**src/rtl/ps2_device_tx.sv**
```systemverilog
// rtl/ps2_device_tx.sv - device-side PS/2 transmitter (keyboard emulator) with host-inhibit retry
module ps2_device_tx #(
    parameter int HALF_BIT = 2500,
    parameter int IDLE_GAP = 1000
) (
    input  logic       MCLK,
    input  logic       reset_n,
    input  logic [7:0] tx_data,
    input  logic       tx_valid,
    output logic       tx_ready,
    input  logic       ps2c_in,
    output logic       PS2C,
    output logic       PS2D,
    output logic       busy,
    output logic       tx_done,
    output logic       tx_abort
);

    localparam int CNT_MAX = (HALF_BIT > IDLE_GAP) ? HALF_BIT : IDLE_GAP;
    localparam int CW      = $clog2(CNT_MAX + 1);

    typedef enum logic [2:0] {
        IDLE,
        SEND_HI,
        SEND_LO,
        GAP,
        INHIBIT
    } state_t;

    state_t        state_q, state_d;
    logic [CW-1:0] cnt_q, cnt_d;
    logic [3:0]    bit_q, bit_d;
    logic [7:0]    data_q, data_d;
    logic          sync1_q, sync2_q;
    logic          ps2c_q, ps2c_d;
    logic          ps2d_q, ps2d_d;
    logic          done_q, done_d;
    logic          abort_q, abort_d;
    logic [10:0]   frame_d;

    always_comb begin
        state_d = state_q;
        cnt_d   = cnt_q;
        bit_d   = bit_q;
        data_d  = data_q;
        done_d  = 1'b0;
        abort_d = 1'b0;
        case (state_q)
            IDLE: begin
                cnt_d = '0;
                bit_d = 4'd0;
                if (tx_valid) begin
                    data_d  = tx_data;
                    state_d = SEND_HI;
                end
            end
            SEND_HI: begin
                // First few counts are masked: the synchroniser still shows our own low phase.
                if (cnt_q >= CW'(3) && bit_q <= 4'd9 && !sync2_q) begin
                    state_d = INHIBIT;
                    cnt_d   = '0;
                    abort_d = 1'b1;
                end else if (cnt_q == CW'(HALF_BIT - 1)) begin
                    cnt_d   = '0;
                    state_d = SEND_LO;
                end else begin
                    cnt_d = cnt_q + CW'(1);
                end
            end
            SEND_LO: begin
                if (cnt_q == CW'(HALF_BIT - 1)) begin
                    cnt_d = '0;
                    if (bit_q < 4'd10) begin
                        bit_d   = bit_q + 4'd1;
                        state_d = SEND_HI;
                    end else begin
                        state_d = GAP;
                        done_d  = 1'b1;
                    end
                end else begin
                    cnt_d = cnt_q + CW'(1);
                end
            end
            GAP: begin
                if (cnt_q == CW'(IDLE_GAP - 1)) begin
                    cnt_d   = '0;
                    state_d = IDLE;
                end else begin
                    cnt_d = cnt_q + CW'(1);
                end
            end
            INHIBIT: begin
                if (!sync2_q) begin
                    cnt_d = '0;
                end else if (cnt_q == CW'(IDLE_GAP - 1)) begin
                    cnt_d   = '0;
                    bit_d   = 4'd0;
                    state_d = SEND_HI;
                end else begin
                    cnt_d = cnt_q + CW'(1);
                end
            end
            default: begin
                state_d = IDLE;
                cnt_d   = '0;
                bit_d   = 4'd0;
            end
        endcase

        // Line levels are registered together with the state so they change only on state entry.
        frame_d = {1'b1, ~^data_d, data_d, 1'b0};
        ps2c_d  = (state_d != SEND_LO);
        if (state_d == SEND_HI) begin
            ps2d_d = frame_d[bit_d];
        end else if (state_d == SEND_LO) begin
            ps2d_d = ps2d_q;
        end else begin
            ps2d_d = 1'b1;
        end
    end

    always_ff @(posedge MCLK) begin
        if (!reset_n) begin
            state_q <= IDLE;
            cnt_q   <= '0;
            bit_q   <= 4'd0;
            data_q  <= 8'h00;
            sync1_q <= 1'b1;
            sync2_q <= 1'b1;
            ps2c_q  <= 1'b1;
            ps2d_q  <= 1'b1;
            done_q  <= 1'b0;
            abort_q <= 1'b0;
        end else begin
            state_q <= state_d;
            cnt_q   <= cnt_d;
            bit_q   <= bit_d;
            data_q  <= data_d;
            sync1_q <= ps2c_in;
            sync2_q <= sync1_q;
            ps2c_q  <= ps2c_d;
            ps2d_q  <= ps2d_d;
            done_q  <= done_d;
            abort_q <= abort_d;
        end
    end

    assign tx_ready = (state_q == IDLE);
    assign busy     = (state_q != IDLE);
    assign PS2C     = ps2c_q;
    assign PS2D     = ps2d_q;
    assign tx_done  = done_q;
    assign tx_abort = abort_q;

endmodule

```
**config.mk**
```make
export PLATFORM = ihp-sg13g2
export DESIGN_NAME = ps2_device_tx
export DESIGN_NICKNAME = d
export VERILOG_FILES = /design/src/rtl/ps2_device_tx.sv
export SDC_FILE = /design/constraint.sdc
export NUM_CORES = 1
export LEC_CHECK = 0
export BUFFER_PORTS_ARGS = -buffer_cell sg13g2_buf_1
export CAP_MARGIN = 20
export CORE_MARGIN = 30
export CORE_UTILIZATION = 40
export DETAILED_ROUTE_END_ITERATION = 6
export GPL_ROUTABILITY_DRIVEN = 0
export SKIP_LAST_GASP = 1
export SLEW_MARGIN = 0
export SYNTH_ARGS = -nofsm -noshare
export SYNTH_HDL_FRONTEND = slang
export SYNTH_SLANG_ARGS = --single-unit
```
**constraint.sdc**
```tcl
create_clock -name MCLK -period 3.6 [get_ports MCLK]
set_input_delay 0.72 -clock MCLK [delete_from_list [all_inputs] [get_ports MCLK]]
set_output_delay 0.72 -clock MCLK [all_outputs]
set_load 0.01 [all_outputs]
```
# Word-level counts from Yosys, hierarchy flattened

Cells that the tools add are included.

Register bits after elaboration: 33
Latch bits: 0
RAM bits: 0
ROM bits: 0
Bits of input ports: 12
Output and inout bits: 6
Logic and storage cells: 62
Memories kept: 0

Add/subtract/negate cells: 2
$mul: 0
Divide/modulo/power cells: 0
Magnitude comparators: 4
Equal/unequal tests: 10
Shifts and indexed selects: 0
Muxes and demuxes: 27
Bitwise gates (word level): 0
Reduce and logical (&&, ||, !) cells: 9

Operators by type and width:

| operator                                               | count |
|---|---|
| two-way mux 12 bit                                     | 4 |
| case mux 12 bit (4 select lines)                       | 1 |
| two-way mux 3 bit                                      | 7 |
| two-way mux 4 bit                                      | 4 |
| two-way mux 8 bit                                      | 2 |
| case mux 3 bit (5 select lines)                        | 1 |
| adder 12 x 1 -> 12 bit (second input constant)         | 1 |
| equality test 12 x 10 -> 1 bit (second input constant) | 1 |
| equality test 12 bit (second input constant)           | 1 |
| >= comparator 12 x 2 -> 1 bit (second input constant)  | 1 |
| case mux 4 bit (3 select lines)                        | 1 |
| equality test 3 x 2 -> 1 bit (second input constant)   | 3 |
| XNOR reduction 8 bit                                   | 1 |
| equality test 3 x 1 -> 1 bit (second input constant)   | 2 |
| < comparator 4 x 5 -> 1 bit (second input constant)    | 1 |
| two-way mux 1 bit                                      | 5 |
| adder 4 x 1 -> 4 bit (second input constant)           | 1 |
| binary-select mux 1 bit (select 4 bit)                 | 1 |
| less-or-equal comparator 4 bit (second input constant) | 1 |
| < comparator 4 bit (second input constant)             | 1 |
| equality test 3 bit (second input constant)            | 1 |
| zero test 3 bit                                        | 1 |
| != test 3 x 2 -> 1 bit (second input constant)         | 1 |
| AND reduction 3 bit                                    | 1 |
| other kinds (7)                                        | 8 |

# Depth between registers and ports, before layout

Gate-level depths: netlist of the first run.

Depth in word-level cells: 8
Mapped depth: 10
Mapped depth without buffers: 10

# Worst setup path after synthesis of the first run

No wires, ideal clock.

Kind: input to register
Start: in tx_valid
End: reg ps2d_q (netlist: PS2D)
Library setup time: 0.127 ns
Arrival time: 1.597 ns
Required time: 3.473 ns
Slack: 1.876 ns
Stages: 8
Path buffers: 2
Cell sequence: buf_1 nand2_1 buf_1 nand2_1 mux4_1 and2_1 or3_1 o21ai_1

Word-level cells in the longest chain between the ends: 6
Elaborated cells between the ends (all ways): 11
Classes of those cells: eq/ne (3); mux (7); reduce/logical (1)

Ends and longest elaborated chain:

| item                                    | line | RTL |
|---|---|---|
| start, declared                         | 9    | `input logic tx_valid,` |
| two-way mux 8 bit                       | 52   | `if (tx_valid) begin` |
| two-way mux 8 bit                       | 48   | `case (state_q)` |
| XNOR reduction 8 bit                    | 111  | `frame_d = {1'b1, ~^data_d, data_d, 1'b0};` |
| binary-select mux 1 bit (select 4 bit)  | 114  | `ps2d_d = frame_d[bit_d];` |
| two-way mux 1 bit (not written as such) | 114  |  |
| two-way mux 1 bit                       | 113  | `if (state_d == SEND_HI) begin` |
| end signal, assigned                    | 142  | `ps2d_q <= ps2d_d;` |
| end, declared                           | 36   | `logic ps2d_q, ps2d_d;` |

Parallel ways exist; a longest one is shown, timed or not. The select of a mux whose other input is x is not followed.
A chain may end at the register's enable or synchronous reset.

# Final worst setup path of the first run

Start: reg cnt_q[6]
End: reg ps2d_q (netlist: PS2D)

Word-level cells in the longest chain between the ends: 7
Elaborated cells between the ends (all ways): 22
Classes of those cells: order compare (1); eq/ne (5); mux (14); reduce/logical (2)

Ends and longest elaborated chain:

| item                                                                                      | line       | RTL |
|---|---|---|
| start, declared                                                                           | 31         | `logic [CW-1:0] cnt_q, cnt_d;` |
| start signal, assigned                                                                    | 136        | `cnt_q <= cnt_d;` |
| >= comparator 12 x 2 -> 1 bit or equality test 12 x 10 -> 1 bit (tied branches)           | 59, 85, 95 |  |
| logical AND 1 bit or two-way mux 4 bit (tied branches)                                    | 59, 95     |  |
| logical AND 1 bit or two-way mux 4 bit (tied branches)                                    | 59, 93     |  |
| two-way mux 3 bit or case mux 4 bit (3 select lines) (tied branches)                      | 59, 48     |  |
| case mux 3 bit (5 select lines) or binary-select mux 1 bit (select 4 bit) (tied branches) | 48, 114    |  |
| equality test 3 x 1 -> 1 bit, or another cell as far along                                | 113        |  |
| != test 2 bit (no line) or two-way mux 1 bit (tied branches)                              | n/a        |  |

Parallel ways exist; a longest one is shown, timed or not. The select of a mux whose other input is x is not followed.

==> qor.json, run 1 <==
{
  "run_status": {
    "outcome": "finished, final reports clean"
  },
  "flow_run": {
    "maxCapViolations": 0
  },
  "final_layout": {
    "areaGrowthSynthToFinish_pct": 14.8,
    "fraction_of_final_layout_cells_sized_beyond_drive_strength_1_pct": 3.85,
    "final-instance-count-excl-fill": 286,
    "layout.core_utilization_pct": 47.6,
    "final_net_count": 293,
    "antenna-diode-count": 0
  },
  "clock_network": {
    "cts.repair.resized": 0,
    "clock_tree.htree_level_count": 3,
    "postCtsSetupRepairBufs": 0,
    "numCtsBuffers": 9,
    "cts.sink_count": 33,
    "postCtsHoldBufs": 0,
    "cts-root-buf": "sg13g2_buf_4",
    "ctsLongestPathBuffers": 2,
    "cts_tree": "done",
    "worst_skew_pair.late_latency_ns": 0.23,
    "worst_setup_hold_path_clk_slew_ns": 0.04
  },
  "logic_synthesis": {
    "netlist_top_cells_area": "sg13g2_dfrbpq_1 46%, sg13g2_xnor2_1 5.8%, sg13g2_nand2_1 4.4%, sg13g2_nor2_1 4.1%, sg13g2_a21oi_1 3.6%",
    "yosys_register_bits": 33,
    "ys_seq_area_share_pct": 46.1,
    "unique_masters_post_synth": 31,
    "syn-cell-area_sq_mm": 0.00350,
    "synth.largest_area_cell": "sg13g2_dfrbpq_1",
    "yosys_warnings": 1,
    "netlist_instances": 221,
    "synth.avg_cell_area_sq_um": 15.9,
    "fraction_of_synthesized_cell_area_taken_by_the_top_area_cell_type_pct": 46.1,
    "synth.most_common_cell": "sg13g2_dfrbpq_1",
    "synthTopCellsByCount": "33 x sg13g2_dfrbpq_1, 21 x sg13g2_nand2_1, 20 x sg13g2_nor2_1",
    "synth_flop_cell": "sg13g2_dfrbpq_1"
  },
  "grt": {
    "global_route.usage.total_pct": 3.62,
    "first_global_vias": 1654,
    "antenna_found_initial": 0,
    "grt_pass1_wl_microns": 9630,
    "grt.overflow.total": 0,
    "largest_net_degree_at_the_start_of_global_routing": 9
  },
  "setup_path": {
    "r2r_start": "cnt_q[6]",
    "critical-path-top-delay-family": "simple AND/OR/NAND/NOR gates",
    "critical_path_buf_inv_count": 0,
    "cp_slowest_stage_delay_ns": 0.43,
    "endpoint_type_of_the_worst_setup_path": "flip-flop",
    "worstSetupPathDepth": 8,
    "criticalPathCategory": "reg2reg",
    "critical_path_required_ns": 3.70,
    "worst-r2r-setup-slack_ns": 1.59,
    "crit_chain": "nand4_1 > or4_1 > a21o_1 > a221oi_1 > mux4_1 > and2_1 > or3_1 > o21ai_1",
    "ff2ff_path_depth": 8,
    "critical_path.startpoint_type": "flip-flop",
    "crit_slowest_cell": "sg13g2_a221oi_1",
    "cp_data_arrival_time_ns": 2.11,
    "worst-path-max-fanout": 6,
    "endpoint_of_the_most_critical_register_to_register_path": "PS2D"
  },
  "sta": {
    "finClkSkew_ns": 0.00597,
    "final_min_period_over_clock_period_pct": 55.9,
    "relSlewSlack_pct": 81.5,
    "worstMarginPinSlew_ns": 0.465,
    "fin_crit_ns": 2.01,
    "timing_max_transition_violations_final": 0,
    "drv_fanout": 0,
    "finalSetupTns_ns": 0,
    "fmaxAchievable_ghz": 0.497,
    "rsz0062_at_grt": "no",
    "finalHoldViolCount": 0,
    "final-setup-viol-count": 0
  },
  "placement": {
    "hpwlAfterDp_microns": 4640,
    "placed_cell_count": 270,
    "buffer_ports.inserted": 17
  },
  "power": {
    "total_power_per_unit_cell_area_mw_per_mm2": 188,
    "power_leakage_uw": 0.284,
    "worst_ir_drop_vdd_mv": 0.835
  },
  "routing": {
    "route.vias.total": 1612,
    "detail_route.first_pass.iterations": 4,
    "metal3_wirelength_microns": 2870,
    "wl_per_cell_microns": 20.7,
    "metal2Wirelength_microns": 2960,
    "metal4_length_microns": 100,
    "drtAntennaViolNets": 0,
    "drc": 0,
    "vias_per_cell": 5.64,
    "drt_first_iter_violations": 99,
    "finalWirelength_microns": 5930
  },
  "floorplan": {
    "die_w_microns": 154,
    "floorplan.io_pins": 18,
    "placeableCoreArea_sq_mm": 0.00845,
    "std_cell_rows": 24,
    "initial_utilization_pct": 41.5,
    "tap_cell_count": 0,
    "die-area_sq_mm": 0.0236,
    "floorplan.die.height_microns": 154
  },
  "worst_hold_path": {
    "hp-start": "sync1_q",
    "timing.hold.worst_endpoint": "sync2_q",
    "holdCritPathClass": "reg2reg",
    "whs_path_depth": 1
  }
}
==> sequential cells by signal, indices dropped and copies added (netlist names) <==
signal	flops
sync2_q	1
data_q	8
cnt_q	12
PS2C	1
PS2D	1
state_q	3
bit_q	4
sync1_q	1
tx_abort	1
tx_done	1
==> worst register-to-register path: stages (launching register included) <==
cell and delay, ns:
sg13g2_dfrbpq_1 0.24, sg13g2_nand4_1 0.18, sg13g2_or4_1 0.27, sg13g2_a21o_1 0.17, sg13g2_a221oi_1 0.43, sg13g2_mux4_1 0.33
sg13g2_and2_1 0.08, sg13g2_or3_1 0.15, sg13g2_o21ai_1 0.04
==> how the worst max path moves through the flow <==
stage / slack [ns] / startpoint / endpoint
global route: 1.43 / cnt_q[6] / PS2D
global placement: 1.65 / cnt_q[6] / PS2D
finish: 1.59 / cnt_q[6] / PS2D
floorplan: 1.88 / tx_valid / PS2D
CTS: 1.57 / cnt_q[6] / PS2D
detailed placement: 1.59 / cnt_q[6] / PS2D
==> per-layer routing <==
metal	track usage, %	share of wire, %
Metal2	8.66	50
Metal3	6.10	48
Metal4	0	1.7
Metal5	0	0
==> cells by family (layout without fill, tap and decap cells) <==
logic type             after synthesis  count (layout)  synth area share [%]
flip-flops                          33              33                  46.1
multiplexers                         5               5                  3.21
AND/OR/NAND/NOR                    106             106                  27.4
other                                1              33                 0.207
buffers and inverters               17              50                  3.11
AO/OA/AOI/OAI                       37              37                  10.8
XOR/XNOR                            22              22                  9.11
==> cells in the final DEF (no fill, tap or decap), drive strengths merged, types with 6 or more instances in the layout <==
cell	n
dfrbpq	33
nand3	11
buf	31
o21ai	13
nor2	20
tiehi	33
inv	19
and2	12
nand2b	9
xnor2	14
nand2	22
xor2	8
a21oi	14
nor3	6
==> power breakdown <==
group	internal, uW	switching (uW)
Sequential	501	4.24
Clock	97.3	92.7
Combinational	26.7	33.6
==> through the flow <==
step / area, sq um / total power [uW] / worst slack [ns] / hold slack [ns]
after floorplan: 3740 / 554 / 1.88 / 0.252
after global placement: 3850 / 570 / 1.65 / 0.264
after detailed placement: 3850 / 571 / 1.59 / 0.266
after CTS: 4020 / 762 / 1.57 / 0.276
after global routing: 4020 / 785 / 1.43 / 0.294
final: 4020 / 755 / 1.59 / 0.277
==> layout make-up <==
type	count	area, sq um
clock inverters	7	38.1
clock buffers	9	131
fillers	536	4430
inverters	12	65.3
multi-input cells	170	1770
tie cells	33	240
repair buffers	22	160
flip-flops and latches	33	1620
No activity file was read; power rests on OpenSTA's default activity.
==> inputs of run 2 (changes only) <==
- ABC_AREA: not set -> 1
- clock period: 3.6 -> 1.91 ns (I/O delays scaled with it)
==> qor.json, run 2 <==
{
  "run_status": {
    "outcome": "finished, final reports clean"
  },
  "sta": {
    "final-setup-viol-count": 0,
    "worstMarginPinSlew_ns": 0.254,
    "drv_fanout": 0,
    "final_min_period_over_clock_period_pct": 78.6,
    "finalSetupTns_ns": 0,
    "finalHoldViolCount": 0,
    "rsz0062_at_grt": "no",
    "relSlewSlack_pct": 89.9,
    "timing_max_transition_violations_final": 0,
    "fin_crit_ns": 1.50,
    "fmaxAchievable_ghz": 0.666,
    "finClkSkew_ns": 0.00550
  },
  "routing": {
    "route.vias.total": 1775,
    "wl_per_cell_microns": 18.1,
    "metal4_length_microns": 130,
    "drc": 0,
    "finalWirelength_microns": 6280,
    "metal2Wirelength_microns": 3380,
    "drtAntennaViolNets": 0,
    "detail_route.first_pass.iterations": 4,
    "drt_first_iter_violations": 90,
    "vias_per_cell": 5.12,
    "metal3_wirelength_microns": 2770
  },
  "final_layout": {
    "largest_register_ffs": 12,
    "num-fill-cells": 587,
    "mostFrequentLayoutCell": "sg13g2_nand2_1",
    "top_register": "cnt_q",
    "layout_top_registers": "cnt_q (12), data_q (8), bit_q (4)",
    "final_cell_mix": "48 x sg13g2_nand2_1, 46 x sg13g2_inv_1, 41 x sg13g2_nor2_1",
    "multi_input_comb_area_sq_mm": 0.00182,
    "layout.area.seq_sq_mm": 0.00162,
    "final_net_count": 354,
    "antenna-diode-count": 0,
    "areaGrowthSynthToFinish_pct": 13.0,
    "fraction_of_final_layout_cells_sized_beyond_drive_strength_1_pct": 10.4
  },
  "flow_run": {
    "maxCapViolations": 0
  },
  "floorplan": {
    "initial_utilization_pct": 41.4,
    "placeableCoreArea_sq_mm": 0.00912,
    "std_cell_rows": 25,
    "die_w_microns": 157,
    "floorplan.io_pins": 18,
    "die-area_sq_mm": 0.0247,
    "tap_cell_count": 0,
    "floorplan.die.height_microns": 157
  },
  "clock_network": {
    "postCtsHoldBufs": 0,
    "cts_tree": "done",
    "postCtsSetupRepairBufs": 0,
    "numCtsBuffers": 9,
    "ctsLongestPathBuffers": 2,
    "cts-root-buf": "sg13g2_buf_4",
    "cts.repair.resized": 0,
    "worst_skew_pair.late_latency_ns": 0.23,
    "clock_tree.htree_level_count": 3,
    "worst_setup_hold_path_clk_slew_ns": 0.04,
    "cts.sink_count": 33
  },
  "power": {
    "internal-power_uw": 1190,
    "logic_pwr_share_pct": 9.9,
    "p_seq_share_pct": 65.3,
    "total_power_per_unit_cell_area_mw_per_mm2": 341,
    "clock_power_share_pct": 24.9,
    "swShare_pct": 18.6,
    "worst_ir_drop_vdd_mv": 3.90,
    "power_uw": 1460,
    "power.switching_uw": 271,
    "power_leakage_uw": 0.311
  },
  "grt": {
    "first_global_vias": 1806,
    "global_route.usage.total_pct": 3.67,
    "antenna_found_initial": 0,
    "grt_pass1_wl_microns": 10000,
    "grt.overflow.total": 0,
    "largest_net_degree_at_the_start_of_global_routing": 9
  },
  "logic_synthesis": {
    "netlist_instances": 280,
    "ys_seq_area_share_pct": 42.8,
    "yosys_register_bits": 33,
    "synthTopCellsByCount": "48 x sg13g2_nand2_1, 41 x sg13g2_nor2_1, 39 x sg13g2_inv_1",
    "fraction_of_synthesized_cell_area_taken_by_the_top_area_cell_type_pct": 42.8,
    "yosys_warnings": 1,
    "syn-cell-area_sq_mm": 0.00378,
    "unique_masters_post_synth": 30,
    "synth.most_common_cell": "sg13g2_nand2_1",
    "synth.largest_area_cell": "sg13g2_dfrbpq_1",
    "netlist_top_cells_area": "sg13g2_dfrbpq_1 43%, sg13g2_nand2_1 9.2%, sg13g2_nor2_1 7.9%, sg13g2_inv_1 5.6%, sg13g2_nand3_1 4.6%",
    "synth.avg_cell_area_sq_um": 13.5,
    "synth_flop_cell": "sg13g2_dfrbpq_1"
  },
  "setup_path": {
    "critical_path_required_ns": 2.02,
    "worst-r2r-setup-slack_ns": 0.41,
    "cp_data_arrival_time_ns": 1.61,
    "worst-path-max-fanout": 7,
    "endpoint_of_the_most_critical_register_to_register_path": "PS2D",
    "first_element_of_the_critical_path": "state_q[1]",
    "ff2ff_path_depth": 10,
    "critPathCapture": "PS2D",
    "critical_path.startpoint_type": "flip-flop",
    "r2r_start": "state_q[1]",
    "endpoint_type_of_the_worst_setup_path": "flip-flop",
    "criticalPathCategory": "reg2reg"
  },
  "worst_hold_path": {
    "holdCritPathClass": "reg2reg"
  },
  "placement": {
    "buffer_ports.inserted": 17,
    "hpwlAfterDp_microns": 4930
  }
}
==> run 2: changes by cell type after synthesis, sizes merged, moves of 5 or more <==
cell,change
o21ai,-8
nand3,+8
nor2,+27
and2,-9
nand2,+35
nor4,+5
xnor2,-7
a21oi,-7
nand4,+10
inv,+31
==> run 2: cells by family after synthesis <==
kind of cell           after synthesis  share of synthesized area, %
AND/OR/NAND/NOR                    172                          40.0
XOR/XNOR                            11                          4.23
AO/OA/AOI/OAI                       15                          3.99
other                                1                         0.192
flip-flops                          33                          42.8
buffers and inverters               48                          8.79
==> run 2: worst max-delay path: stages, from the launching register on <==
cell and delay, ns:
sg13g2_dfrbpq_1 0.23, sg13g2_inv_2 0.06, sg13g2_nor3_2 0.19, sg13g2_nand4_1 0.22
sg13g2_nand2_1 0.14, sg13g2_nand2_2 0.14, sg13g2_nand2_1 0.07, sg13g2_nand3_1 0.09
sg13g2_nand3_1 0.06, sg13g2_nand3_1 0.10, sg13g2_a21oi_1 0.08
==> run 2: cell type report <==
class / count / area share (%)
sequential: 33 / 37.9
multi-input combinational: 198 / 42.7
clock buffer: 9 / 3.06
tie: 33 / 5.61
timing repair buffer: 24 / 4.08
clock inverter: 7 / 0.892
inverter: 43 / 5.82
==> run 2: power groups by stage <==
stage	combinational, uW	clock, uW	sequential, uW
4_1_cts	143	373	951
3_5_place_dp	142	0	962
6_report	144	362	951
2_1_floorplan	115	0	961
5_1_grt	160	402	950
3_3_place_gp	140	0	961
==> run 2: through the flow <==
step / setup WS (ns) / hold slack [ns] / area [sq um] / instances / util [%]
3_5_place_dp: 0.312 / 0.264 / 4100 / 331 / 45.0
2_1_floorplan: 0.516 / 0.252 / 4010 / 312 / -
4_1_cts: 0.422 / 0.276 / 4270 / 347 / 46.8
5_1_grt: 0.271 / 0.281 / 4270 / 347 / 46.8
3_3_place_gp: 0.343 / 0.255 / 4100 / 331 / 45.0
6_report: 0.408 / 0.272 / 4270 / 347 / 46.8
==> run 2: worst min-delay path by stage <==
stage | startpoint | to | cells after the start
4_1_cts | sync1_q | sync2_q | 1
6_report | sync1_q | sync2_q | 1
5_1_grt | ps2c_in | sync1_q | 2
3_5_place_dp | sync1_q | sync2_q | 1
2_1_floorplan | sync1_q | sync2_q | 1
3_3_place_gp | sync1_q | sync2_q | 1
==> run 2: per-layer routing <==
layer	vias up	share of wire (%)	track usage [%]
Metal1	1012	-	-
Metal2	741	54	9.10
Metal3	22	44	5.91
Metal4	0	2.1	0
Metal5	-	0	0
